[config.mk]
export PLATFORM = ihp-sg13g2
export DESIGN_NAME = coin_detector
export DESIGN_NICKNAME = d
export VERILOG_FILES = /design/src/rtl/coin_pkg.sv /design/src/rtl/coin_debounce.sv /design/src/rtl/coin_detector.sv
export SDC_FILE = /design/constraint.sdc
export NUM_CORES = 1
export LEC_CHECK = 0
export ABC_AREA = 1
export BUFFER_PORTS_ARGS = -buffer_cell sg13g2_buf_1
export CAP_MARGIN = 20
export CORE_AREA = 22 22 85 88
export DETAILED_ROUTE_END_ITERATION = 7
export DIE_AREA = 0 0 107 110
export MAX_ROUTING_LAYER = Metal4
export PLACE_DENSITY = 0.5
export SLEW_MARGIN = 30
export SYNTH_ARGS = -nofsm -noshare
export SYNTH_HDL_FRONTEND = slang
export SYNTH_SLANG_ARGS = --single-unit
[constraint.sdc]
create_clock -name clk -period 2.3 [get_ports clk]
set_clock_uncertainty 0.2 [all_clocks]
set_input_delay 0.46 -clock clk [delete_from_list [all_inputs] [get_ports clk]]
set_output_delay 0.46 -clock clk [all_outputs]
set_load 0.02 [all_outputs]
[src/rtl/coin_pkg.sv]
// coin_pkg: shared types and constants for the coin front end.
// Channel state encoding, debounce/jam defaults, and coin values for
// downstream credit logic.
package coin_pkg;

  typedef enum logic [1:0] {
    ST_IDLE    = 2'b00,
    ST_ARM     = 2'b01,
    ST_HOLD    = 2'b10,
    ST_RELEASE = 2'b11
  } chan_state_e;

  localparam int DEBOUNCE_CYCLES_DEF = 4;
  localparam int CNT_W_DEF           = 3;
  localparam int JAM_CYCLES_DEF      = 64;

  localparam int NICKEL_VALUE = 5;
  localparam int DIME_VALUE   = 10;

endpackage

[src/rtl/coin_debounce.sv]
// coin_debounce: one sensor channel. Two-flop synchroniser, debounce FSM
// with a shared up-counter, and (with JAM_DETECT_EN defined) a jam timer
// that measures how long the coin sits in HOLD.
//
// state   | meaning
// --------+---------------------------------------------------------
// IDLE    | slot empty, waiting for the synchronised line to go high
// ARM     | line high, counting toward acceptance; a low rejects it
// HOLD    | coin accepted (qualify fired once), waiting for release
// RELEASE | line low, counting toward idle; a high returns to HOLD
module coin_debounce
  import coin_pkg::*;
#(
  parameter int DEBOUNCE_CYCLES = DEBOUNCE_CYCLES_DEF,
  parameter int CNT_W           = CNT_W_DEF
`ifdef JAM_DETECT_EN
  ,
  parameter int JAM_CYCLES      = JAM_CYCLES_DEF
`endif
) (
  input  logic clk,
  input  logic reset_n,
  input  logic raw_i,
  output logic qualify_o,
  output logic busy_o
`ifdef JAM_DETECT_EN
  ,
  output logic jam_o
`endif
);

  localparam logic [CNT_W-1:0] CNT_LAST = CNT_W'(DEBOUNCE_CYCLES - 1);
  localparam logic [CNT_W-1:0] CNT_ONE  = CNT_W'(1);

  logic             sync1_q, sync2_q;
  logic             s;
  chan_state_e      state_q, state_d;
  logic [CNT_W-1:0] cnt_q, cnt_d;

  // Two-flop synchroniser for the asynchronous sensor line
  always_ff @(posedge clk or negedge reset_n) begin
    if (!reset_n) begin
      sync1_q <= 1'b0;
      sync2_q <= 1'b0;
    end else begin
      sync1_q <= raw_i;
      sync2_q <= sync1_q;
    end
  end

  assign s = sync2_q;

  // State and debounce counter registers
  always_ff @(posedge clk or negedge reset_n) begin
    if (!reset_n) begin
      state_q <= ST_IDLE;
      cnt_q   <= '0;
    end else begin
      state_q <= state_d;
      cnt_q   <= cnt_d;
    end
  end

  // Next-state and counter update; the counter stops at CNT_LAST by construction
  always_comb begin
    state_d = state_q;
    cnt_d   = cnt_q;
    unique case (state_q)
      ST_IDLE: begin
        if (s) begin
          state_d = ST_ARM;
          cnt_d   = CNT_ONE;
        end
      end
      ST_ARM: begin
        if (!s) begin
          state_d = ST_IDLE;
          cnt_d   = '0;
        end else if (cnt_q == CNT_LAST) begin
          state_d = ST_HOLD;
          cnt_d   = '0;
        end else begin
          cnt_d = cnt_q + CNT_ONE;
        end
      end
      ST_HOLD: begin
        if (!s) begin
          state_d = ST_RELEASE;
          cnt_d   = CNT_ONE;
        end
      end
      ST_RELEASE: begin
        if (s) begin
          state_d = ST_HOLD;
          cnt_d   = '0;
        end else if (cnt_q == CNT_LAST) begin
          state_d = ST_IDLE;
          cnt_d   = '0;
        end else begin
          cnt_d = cnt_q + CNT_ONE;
        end
      end
      default: begin
        state_d = ST_IDLE;
        cnt_d   = '0;
      end
    endcase
  end

  // Outputs: qualify on the ARM->HOLD transition, busy whenever not idle
  always_comb begin
    qualify_o = (state_q == ST_ARM) && s && (cnt_q == CNT_LAST);
    busy_o    = (state_q != ST_IDLE);
  end

`ifdef JAM_DETECT_EN
  localparam int              JAM_W    = $clog2(JAM_CYCLES + 1);
  localparam logic [JAM_W-1:0] JAM_MAX  = JAM_W'(JAM_CYCLES);
  localparam logic [JAM_W-1:0] JAM_LAST = JAM_W'(JAM_CYCLES - 1);

  logic [JAM_W-1:0] jam_cnt_q;
  logic             jam_q;

  // Jam timer runs only in HOLD; the flag is sticky until reset
  always_ff @(posedge clk or negedge reset_n) begin
    if (!reset_n) begin
      jam_cnt_q <= '0;
      jam_q     <= 1'b0;
    end else if (state_q == ST_HOLD) begin
      if (jam_cnt_q != JAM_MAX) begin
        jam_cnt_q <= jam_cnt_q + JAM_W'(1);
      end
      if (jam_cnt_q == JAM_LAST) begin
        jam_q <= 1'b1;
      end
    end else begin
      jam_cnt_q <= '0;
    end
  end

  assign jam_o = jam_q;
`endif

endmodule

[src/rtl/coin_detector.sv]
// coin_detector: two debounced sensor channels, registered coin pulses and
// conflict arbitration. Define JAM_DETECT_EN to add the sticky jam output.
module coin_detector
  import coin_pkg::*;
#(
  parameter int DEBOUNCE_CYCLES = DEBOUNCE_CYCLES_DEF,
  parameter int CNT_W           = CNT_W_DEF
`ifdef JAM_DETECT_EN
  ,
  parameter int JAM_CYCLES      = JAM_CYCLES_DEF
`endif
) (
  input  logic clk,
  input  logic reset_n,
  input  logic nickel_raw,
  input  logic dime_raw,
  output logic n,
  output logic d,
  output logic busy,
  output logic conflict
`ifdef JAM_DETECT_EN
  ,
  output logic jam
`endif
);

  logic qual_n, qual_d;
  logic busy_n, busy_d;
  logic n_q, d_q, conflict_q;
  logic n_d, d_d, conflict_d;

`ifdef JAM_DETECT_EN
  logic jam_n, jam_d;
`endif

  coin_debounce #(
    .DEBOUNCE_CYCLES(DEBOUNCE_CYCLES),
    .CNT_W          (CNT_W)
`ifdef JAM_DETECT_EN
    ,
    .JAM_CYCLES     (JAM_CYCLES)
`endif
  ) u_nickel (
    .clk      (clk),
    .reset_n  (reset_n),
    .raw_i    (nickel_raw),
    .qualify_o(qual_n),
    .busy_o   (busy_n)
`ifdef JAM_DETECT_EN
    ,
    .jam_o    (jam_n)
`endif
  );

  coin_debounce #(
    .DEBOUNCE_CYCLES(DEBOUNCE_CYCLES),
    .CNT_W          (CNT_W)
`ifdef JAM_DETECT_EN
    ,
    .JAM_CYCLES     (JAM_CYCLES)
`endif
  ) u_dime (
    .clk      (clk),
    .reset_n  (reset_n),
    .raw_i    (dime_raw),
    .qualify_o(qual_d),
    .busy_o   (busy_d)
`ifdef JAM_DETECT_EN
    ,
    .jam_o    (jam_d)
`endif
  );

  // Arbitration: same-cycle qualifies suppress both coins and flag a conflict
  always_comb begin
    n_d        = qual_n & ~qual_d;
    d_d        = qual_d & ~qual_n;
    conflict_d = qual_n & qual_d;
  end

  // Registered single-cycle output pulses
  always_ff @(posedge clk or negedge reset_n) begin
    if (!reset_n) begin
      n_q        <= 1'b0;
      d_q        <= 1'b0;
      conflict_q <= 1'b0;
    end else begin
      n_q        <= n_d;
      d_q        <= d_d;
      conflict_q <= conflict_d;
    end
  end

  assign n        = n_q;
  assign d        = d_q;
  assign conflict = conflict_q;
  assign busy     = busy_n | busy_d;

`ifdef JAM_DETECT_EN
  assign jam = jam_n | jam_d;
`endif

endmodule

[ihp-sg13g2_excerpts/config.mk]
# From ihp-sg13g2/config.mk (excerpt)
# The design's config.mk overrides what is set with ?=.
export DONT_USE_CELLS += \
sg13g2_lgcp_1 \
sg13g2_sighold \
sg13g2_slgcp_1 \
sg13g2_dfrbp_2
export IO_PLACER_V ?= Metal2
export IO_PLACER_H ?= Metal3
export MIN_ROUTING_LAYER    ?= Metal2
export MAX_ROUTING_LAYER    ?= Metal5
[ihp-sg13g2_excerpts/tech.lef]
# From ihp-sg13g2/lef/sg13g2_tech.lef (excerpt)
LAYER Metal1
  TYPE ROUTING ;
  DIRECTION HORIZONTAL ;
  PITCH 0.42 ;
  WIDTH 0.16 ;
END Metal1
LAYER Metal2
  TYPE ROUTING ;
  DIRECTION VERTICAL ;
  PITCH 0.48 ;
  WIDTH 0.20 ;
END Metal2
LAYER Metal3
  TYPE ROUTING ;
  DIRECTION HORIZONTAL ;
  PITCH 0.42 ;
  WIDTH 0.20 ;
END Metal3
LAYER Metal4
  TYPE ROUTING ;
  DIRECTION VERTICAL ;
  PITCH 0.48 ;
  WIDTH 0.20 ;
END Metal4
LAYER Metal5
  TYPE ROUTING ;
  DIRECTION HORIZONTAL ;
  PITCH 0.42 ;
  WIDTH 0.20 ;
END Metal5
# From ihp-sg13g2/lef/sg13g2_stdcell.lef (excerpt)
SITE CoreSite
  CLASS CORE ;
  SIZE 0.48 BY 3.78 ;
END CoreSite
[ihp-sg13g2_excerpts/setRC.tcl]
# From ihp-sg13g2/setRC.tcl (excerpt)
# kohm/um and pF/um, for estimates until the routed wires are extracted.
set_layer_rc -layer Metal2 -resistance 2.53519E-03 -capacitance 1.69121E-04
set_layer_rc -layer Metal3 -resistance 1.54329E-03 -capacitance 1.82832E-04
set_layer_rc -layer Metal4 -resistance 6.31424E-04 -capacitance 1.66454E-04
set_layer_rc -layer Metal5 -resistance 6.84051E-04 -capacitance 8.57431E-05
set_wire_rc -signal -resistance 2.07259E-03 -capacitance 1.73072E-04
set_wire_rc -clock -resistance 2.48603E-03 -capacitance 1.44812E-04
[ihp-sg13g2_excerpts/cells.lib]
/* Excerpt of the cell library that the flow read, with its values unchanged. It holds, for a
   selection of cell families, the type with the most instances after synthesis (run 1). Some cells
   of the worst setup path after synthesis (run 1) are included. Delay tables are given for some
   arcs of that path, cut to the rows and columns near its slews and loads. Other cells, attributes
   and tables are omitted. */
/* ihp-sg13g2/lib/sg13g2_stdcell_typ_1p20V_25C.lib */
library (sg13g2_stdcell_typ_1p20V_25C) {
  delay_model : table_lookup;
  capacitive_load_unit (1,pf);
  leakage_power_unit : "1pW";
  time_unit : "1ns";
  voltage_unit : "1V";
  nom_temperature : 25;
  nom_voltage : 1.2;
  operating_conditions (sg13g2_stdcell_typ_1p20V_25C) {
    process : 1;
    temperature : 25;
    voltage : 1.2;
  }
  lu_table_template (TIMING_DELAY_7x7ds1) {
    variable_1 : input_net_transition;
    variable_2 : total_output_net_capacitance;
  }
  cell (sg13g2_dfrbpq_1) {
    area : 48.9888;
    cell_leakage_power : 510.516;
    pin (Q) {
      direction : "output";
      function : "IQ";
      timing () {
        related_pin : "CLK";
        timing_sense : non_unate;
        timing_type : rising_edge;
        cell_fall (TIMING_DELAY_7x7ds1) {
          index_1 ("0.0186, 0.0966");
          index_2 ("0.001, 0.0234");
          values ( \
            "0.154285, 0.209118", \
            "0.191894, 0.246853" \
          );
        }
      }
    }
    pin (CLK) {
      direction : "input";
      capacitance : 0.00276968;
      rise_capacitance : 0.00296935;
      fall_capacitance : 0.00253673;
    }
    pin (D) {
      direction : "input";
      capacitance : 0.00141962;
      rise_capacitance : 0.00140953;
      fall_capacitance : 0.00142972;
    }
    pin (RESET_B) {
      direction : "input";
      capacitance : 0.00508666;
      rise_capacitance : 0.00509659;
      fall_capacitance : 0.00507838;
    }
    ff (IQ,IQN) {
      clear : "RESET_B'";
      clocked_on : "CLK";
      next_state : "D";
    }
  }
  cell (sg13g2_inv_2) {
    area : 7.2576;
    pin (Y) {
      direction : "output";
      function : "!(A)";
      timing () {
        related_pin : "A";
        timing_sense : negative_unate;
        timing_type : combinational;
        cell_rise (TIMING_DELAY_7x7ds1) {
          index_1 ("0.0186, 0.0966");
          index_2 ("0.001, 0.0468, 0.078");
          values ( \
            "0.0178818, 0.0843021, 0.127549", \
            "0.0336635, 0.126716, 0.171697" \
          );
        }
      }
    }
    pin (A) {
      direction : "input";
      capacitance : 0.00567488;
      rise_capacitance : 0.0057764;
      fall_capacitance : 0.00557335;
    }
  }
  cell (sg13g2_nand2_1) {
    area : 7.2576;
    cell_leakage_power : 81.2456;
    pin (Y) {
      direction : "output";
      function : "!(A*B)";
    }
    pin (A) {
      direction : "input";
      capacitance : 0.00288593;
      rise_capacitance : 0.00292764;
      fall_capacitance : 0.00284422;
    }
    pin (B) {
      direction : "input";
      capacitance : 0.00297812;
      rise_capacitance : 0.00309603;
      fall_capacitance : 0.0028602;
    }
  }
  cell (sg13g2_nand4_1) {
    area : 10.8864;
    pin (Y) {
      direction : "output";
      function : "!(A*B*C*D)";
      timing () {
        related_pin : "D";
        timing_sense : negative_unate;
        timing_type : combinational;
        cell_fall (TIMING_DELAY_7x7ds1) {
          index_1 ("0.0186, 0.0966, 0.174");
          index_2 ("0.001, 0.0234, 0.039");
          values ( \
            "0.0829563, 0.26089, 0.383439", \
            "0.108794, 0.289985, 0.412895", \
            "0.1265, 0.313436, 0.436884" \
          );
        }
      }
    }
    pin (A) {
      direction : "input";
      capacitance : 0.00287103;
      rise_capacitance : 0.00290247;
      fall_capacitance : 0.00283958;
    }
    pin (B) {
      direction : "input";
      capacitance : 0.00301034;
      rise_capacitance : 0.00310698;
      fall_capacitance : 0.00291369;
    }
    pin (C) {
      direction : "input";
      capacitance : 0.00302907;
      rise_capacitance : 0.00313842;
      fall_capacitance : 0.00291972;
    }
    pin (D) {
      direction : "input";
      capacitance : 0.00299934;
      rise_capacitance : 0.00312127;
      fall_capacitance : 0.00287742;
    }
  }
  cell (sg13g2_nor2b_1) {
    area : 9.072;
    cell_leakage_power : 130.258;
    pin (Y) {
      direction : "output";
      function : "!(A+!B_N)";
    }
    pin (A) {
      direction : "input";
      capacitance : 0.00292348;
      rise_capacitance : 0.00299738;
      fall_capacitance : 0.00284958;
    }
    pin (B_N) {
      direction : "input";
      capacitance : 0.00226593;
      rise_capacitance : 0.00229613;
      fall_capacitance : 0.00223574;
    }
  }
}
== The excerpt's cells in the synthesized netlist (run 1) ==
{| class="wikitable"
|+ Cells by type
! library cell !! count !! area of all instances (µm²)
|-
| dfrbpq_1 || 17 || 832.8
|-
| nand2_1 || 14 || 101.6
|-
| nand4_1 || 5 || 54.4
|-
| nor2b_1 || 4 || 36.3
|-
| inv_2 || 2 || 14.5
|-
| types not in the excerpt (8) || 21 || 199.6
|-
| total || 63 || 1239.2
|}

== Worst setup path after synthesis (run 1), arc by arc ==
Ideal clock, no wire load.

* Path type: reg-to-output
* Clock arrival at the launching flip-flop: 0.0000 ns

{| class="wikitable"
|+ Arcs
! library cell !! pins !! transitions !! input transition (ns) !! fanout !! output load (pF) !! cell delay (ns)
|-
| dfrbpq_1 || CLK->Q || rise->fall || 0.0000 || 5 || 0.0176 || 0.1860
|-
| inv_2 || A->Y || fall->rise || 0.0622 || 2 || 0.0088 || 0.0406
|-
| nand4_1 || D->Y || rise->fall || 0.0333 || 1 || 0.0200 || 0.2393
|}

* Data arrival time: 0.4658 ns
* Required time: 1.6400 ns
* Slack: 1.1742 ns

==> results of run 1 <==
-- cells by family (layout without fill, tap and decap cells) --
kind of cell | Yosys count | count (layout) | share of synthesized area, %
AOI/OAI and AO/OA | 6 | 6 | 4.392
and+or+nand+nor | 32 | 32 | 23.13
xor gates and xnor gates | 2 | 2 | 2.343
buffers and inverters | 6 | 24 | 2.928
DFF | 17 | 17 | 67.20
-- cell usage in the layout (no fill, tap or decap) --
cell type      synthesis  final
a21oi_1                2      2
buf_1                  0      9
buf_2                  0      5
dfrbpq_1              17     17
dlygate4sd3_1          0      1
inv_1                  4      7
inv_2                  2      2
nand2_1               14     14
nand2_2                2      2
nand2b_1               2      2
nand4_1                5      5
nor2_1                 3      3
nor2b_1                4      4
nor3_2                 2      2
o21ai_1                4      4
xor2_1                 2      2
-- cell type report --
cell class                 count  share of cell area [%]
clock buffer                   5                   3.281
multi-input combinational     40                   26.77
clock inverter                 3                   1.181
inverter                       6                   2.625
sequential                    17                   60.24
timing repair buffer          10                   5.906
-- synth_stat cells --
cell type	instances	share of area, %
o21ai_1	4	2.9
nor2b_1	4	2.9
a21oi_1	2	1.5
nand2_1	14	8.2
nand2b_1	2	1.5
inv_2	2	1.2
nor2_1	3	1.8
nand2_2	2	1.8
nor3_2	2	2.6
inv_1	4	1.8
xor2_1	2	2.3
dfrbpq_1	17	67
nand4_1	5	4.4
-- metrics by stage --
stage                     total power (W)  hold slack (ns)  utilization, %
after floorplan                 0.0006173         -0.01642               -
after global placement          0.0006543         -0.01558           32.29
after detailed placement        0.0006552         -0.01578           32.29
after CTS                       0.0007666        0.0005791           34.22
after global routing            0.0007970         0.003946           34.22
final                           0.0007615        -0.001080           34.22
-- power by group through the flow --
stage / sequential (W) / combinational [W] / clock, W
floorplan: 0.000522 / 0.0000950 / 0
global placement: 0.000528 / 0.000126 / 0
detailed placement: 0.000528 / 0.000127 / 0
CTS: 0.000523 / 0.000128 / 0.000116
global route: 0.000528 / 0.000141 / 0.000129
finish: 0.000523 / 0.000126 / 0.000113
-- worst reg2reg max path, stage delays in order (launching register included) --
cell      delay [ns]
dfrbpq_1        0.25
inv_2           0.05
nor3_2          0.16
nand2_1         0.10
a21oi_1         0.08
-- sequential cells by signal, indices dropped and copies added, names as in the netlist --
name              count
u_dime.state_q        2
u_nickel.s            1
u_nickel.state_q      2
conflict              1
d                     1
u_nickel.cnt_q        3
u_dime.sync1_q        1
u_dime.s              1
n                     1
u_nickel.sync1_q      1
u_dime.cnt_q          3
-- per-layer routing --
metal / vias up / part of all wire (%) / wire (µm)
Metal2: 200 / 54 / 860
Metal3: 0 / 46 / 730
Metal4: 0 / 0 / 0
Metal5: - / 0 / 0
Metal1: 251 / - / -
-- repair_timing --
item                      CTS  global route
gates resized for setup     0             0
hold endpoints to repair    1             0
hold buffers                1             0
-- worst min path at each step --
stage,endpoint,slack (ns),depth (start not counted)
global placement,u_dime.s$_DFF_PN0_,-0.02,0
CTS,u_dime.s$_DFF_PN0_,0.0006,0
finish,u_dime.s$_DFF_PN0_,-0.001,0
global route,u_dime.s$_DFF_PN0_,0.004,0
detailed placement,u_nickel.s$_DFF_PN0_,-0.02,0
floorplan,u_dime.s$_DFF_PN0_,-0.02,0
==> impl_metrics.tcl, run 1 <==
set metrics [dict create \
    synth-seq-cells 17 \
    crit_required_ns 1.64 \
    place_area_um2 1305 \
    comb_power_share_pct 16.5 \
    nNetsFinal 84 \
    clock_sinks 17 \
    min_from "u_dime.sync1_q$_DFF_PN0_" \
    final_cells 81 \
    wirelength_mm 1.591 \
    grt-ovfl-total 0 \
    clockBufferDepth 2 \
    worstPathArrival_ns 0.72 \
    dieWidth_um 107 \
    peakVddDrop_mv 4.313 \
    dp_slack_ns 1.085 \
    status "finished, violations left" \
    fin_ws_ns 0.9220 \
    netlist_instances 63 \
    fmax_ghz 0.7257 \
    tap-cell-count 0 \
    cp_num_cells 3 \
    n_antenna_cell 0 \
    top_usage_layer "Metal2" \
    core_area_um2 4041 \
    grt.metal3_usage_pct 3.376 \
    seq_area_um2 832.8 \
    synth.avg_cell_area_um2 19.67 \
    via_per_inst 5.568 \
    netlist_area_um2 1239 \
    layout-drive-gt1-share_pct 13.58 \
    drc 0 \
    p_clk_share_pct 14.8 \
    hold_path.class "flip-flop to flip-flop" \
    finalSetupViolations 0 \
    period_share_pct 59.91 \
    insertion_delay_ns 0.19 \
    clkTransAtPathRegs_ns 0.06 \
    max-cap-violations 0 \
    syn_to_final_growth_pct 11.57 \
    ys_types 13 \
    rows 17 \
    crit_type "flip-flop to output port" \
    place_inst 72 \
    path_cells "inv_2 > nand4_1 > buf_1" \
    grt_pass1_vias 432 \
    portBuffers 7 \
    drv_fanout 0 \
    violations "negative hold slack" \
    die_y_um 110 \
    cp-endpoint "busy" \
    postCtsSetupBuffers 0 \
    grt_max_degree 9 \
    gp_congestion 0.5757 \
    cts_inserted_buffers 5 \
    num_vias 451 \
    p_int_w 0.0005836 \
    seqPwrFrac_pct 68.7 \
    drt_iter0_drc 34 \
    multi_input_area_um2 370.1 \
    crit_slowest_cell "dfrbpq_1" \
    end_kind "output port" \
    first_pass_iters 2 \
    rrSetupSlack_ns 1.33 \
    fin_setup_tns_ns 0 \
    grt_use_metal2_pct 5.760 \
    ys_seq_area_share_pct 67.20 \
    grt_util_metal4_pct 0 \
    routedWlPerCell_um 19.64 \
    cp-startpoint "u_dime.state_q[0]$_DFFE_PN0P_" \
    cts_tree "done" \
    min_period_ns 1.378 \
    htree_levels 2 \
    final_max_slew_viol_count 0 \
    cts-root-buf "buf_2" \
    ys_warn_count 1 \
    fillers 265 \
    critPathBufInv 2 \
    postLayoutCellArea_um2 1383 \
    crit_family "flip-flops" \
    start_util_pct 30.67 \
    syn-num-nets 67 \
    crit_fanout 5 \
    crit_path_start_kind "flip-flop" \
    grtUsageTotal_pct 3.074 \
    grt_pass1_wl_mm 2.505 \
    p_sw_share_pct 23.35 \
    ioPinCount 8 \
    slowest_delay_ns 0.23 \
    timing.slew.headroom_pct 91.14 \
    r2r-start "u_dime.state_q[0]$_DFFE_PN0P_" \
    die-area_um2 11770 \
    hold_slack_ns -0.001080 \
    final-hold-violation-count 1 \
    ff2ff_path_depth 4 \
    power_density_nw_per_um2 550.8 \
    worstMarginPinSlew_ns 0.2222 \
    dp_hpwl_mm 1.211 \
    p_leak_nw 170.8 \
    p_switching_w 0.0001778 \
    r2r_end "d$_DFF_PN0_" \
    grt_antenna_before_repair 0 \
    ant_nets 0 \
    rsz0062_at_grt "false" \
]
No activity file was read; power rests on OpenSTA's default activity.
==> run 2: changes to the inputs <==
- clock period: 2.3 -> 1.35 ns (I/O delays scaled with it)
==> impl_metrics.tcl, run 2 (synthesized netlist as in run 1, its figures left out) <==
set metrics [dict create \
    status "finished, violations left" \
    violations "negative hold slack" \
    grt_max_degree 9 \
    p_total_w 0.001298 \
    postLayoutCellArea_um2 1399 \
    clock_sinks 17 \
    ioPinCount 8 \
    cts_hold_buf 2 \
    via_per_inst 5.537 \
    insertion_delay_ns 0.19 \
    drc 0 \
    finalSetupViolations 0 \
    die_y_um 110 \
    drt_iter0_drc 20 \
    cts_inserted_buffers 5 \
    nNetsFinal 85 \
    n_antenna_cell 0 \
    hold_slack_ns -0.001226 \
    routedWlPerCell_um 21.10 \
    crit_fanout 5 \
    crit_path_start_kind "flip-flop" \
    timing.slew.headroom_pct 91.53 \
    cts-root-buf "buf_2" \
    grt_pass1_wl_mm 2.980 \
    die-area_um2 11770 \
    peakVddDrop_mv 5.901 \
    first_pass_iters 4 \
    wirelength_mm 1.730 \
    htree_levels 2 \
    worstPathArrival_ns 0.76 \
    hold_path.class "flip-flop to flip-flop" \
    worstMarginPinSlew_ns 0.2124 \
    portBuffers 7 \
    crit_required_ns 0.88 \
    clkTransAtPathRegs_ns 0.05 \
    num_vias 454 \
    grt_pass1_vias 488 \
    fillers 276 \
    postCtsSetupBuffers 0 \
    max-cap-violations 0 \
    min_period_ns 1.235 \
    core_area_um2 4041 \
    rows 17 \
    layout-drive-gt1-share_pct 13.41 \
    final_common_cell "dfrbpq_1" \
    ant_nets 0 \
    grtUsageTotal_pct 3.596 \
    largest_registers "u_dime.cnt_q x3, u_nickel.cnt_q x3" \
    drv_fanout 0 \
    period_share_pct 91.46 \
    final-hold-violation-count 1 \
    fin_setup_tns_ns 0 \
    clockBufferDepth 2 \
    post_cts_resized 0 \
    cts_tree "done" \
    start_util_pct 30.67 \
    dp_hpwl_mm 1.294 \
    fmax_ghz 0.8099 \
    end_kind "output port" \
    gp_congestion 0.5796 \
    tap-cell-count 0 \
    crit_type "flip-flop to output port" \
    mostFrequentLayoutCells "dfrbpq_1, nand2_1, buf_1" \
    p_leak_nw 167.3 \
    grt-ovfl-total 0 \
    place_area_um2 1305 \
    final_max_slew_viol_count 0 \
    rsz0062_at_grt "false" \
    power_density_nw_per_um2 927.8 \
    syn_to_final_growth_pct 12.88 \
    dieWidth_um 107 \
    grt_antenna_before_repair 0 \
]
[run 2: cell types whose count changed in the layout (fill, tap and decap cells not counted)]
cell	previous run	this run
dlygate4sd3_1	1	2
[run 2: final timing paths]
check	from	endpoint	slack [ns]	cells after the start
worst max-delay path	u_dime.state_q[0]$_DFFE_PN0P_	busy	0.12	3
worst min-delay path	u_dime.sync1_q$_DFF_PN0_	u_dime.s$_DFF_PN0_	-0.001	0
worst max register to register	u_nickel.state_q[0]$_DFFE_PN0P_	n$_DFF_PN0_	0.39	4
worst min register to register	u_dime.sync1_q$_DFF_PN0_	u_dime.s$_DFF_PN0_	-0.001	0
max in group asynchronous	reset_n	u_dime.sync1_q$_DFF_PN0_	0.57	2
min in group asynchronous	reset_n	u_nickel.state_q[1]$_DFFE_PN0P_	0.09	1
[run 2: per-layer routing]
layer | track usage (%) | vias to the layer above | routed length [µm]
Metal5 | - | - | 0
Metal4 | 0 | 0 | 28
Metal3 | 3.854 | 6 | 752
Metal2 | 6.863 | 194 | 949
Metal1 | - | 254 | -
[run 2: stage by stage]
| stage | util (%) | hold slack (ns) | cells | setup slack, ns |
|---|---|---|---|---|
| after floorplan | - | -0.01642 | 63 | 0.4142 |
| after global placement | 32.29 | -0.01391 | 72 | 0.3300 |
| after detailed placement | 32.29 | -0.01367 | 72 | 0.3273 |
| after CTS | 34.62 | 0.001183 | 82 | 0.1033 |
| after global routing | 34.62 | 0.01269 | 82 | 0.06476 |
| final | 34.62 | -0.001226 | 82 | 0.1153 |
[run 2: critical path, stage by stage, from the launching register on]
cell,delay (ns)
dfrbpq_1,0.23
inv_2,0.05
nand4_1,0.15
buf_1,0.15
[run 2: final cells by class]
| class | instances | area, µm² | area share, % |
|---|---|---|---|
| Sequential cell | 17 | 832.8 | 59.53 |
| Multi-Input combinational cell | 40 | 370.1 | 26.46 |
| Timing Repair Buffer | 11 | 97.98 | 7.004 |
| Clock buffer | 5 | 45.36 | 3.243 |
| Inverter | 6 | 36.29 | 2.594 |
| Clock inverter | 3 | 16.33 | 1.167 |
[run 2: where the power goes]
| part | internal [W] | total (W) | switching, W |
|---|---|---|---|
| combinational | 0.0000865 | 0.000219 | 0.000132 |
| sequential | 0.000829 | 0.000889 | 0.0000594 |
| clock | 0.0000800 | 0.000190 | 0.000110 |
| total | 0.000996 | 0.00130 | 0.000302 |
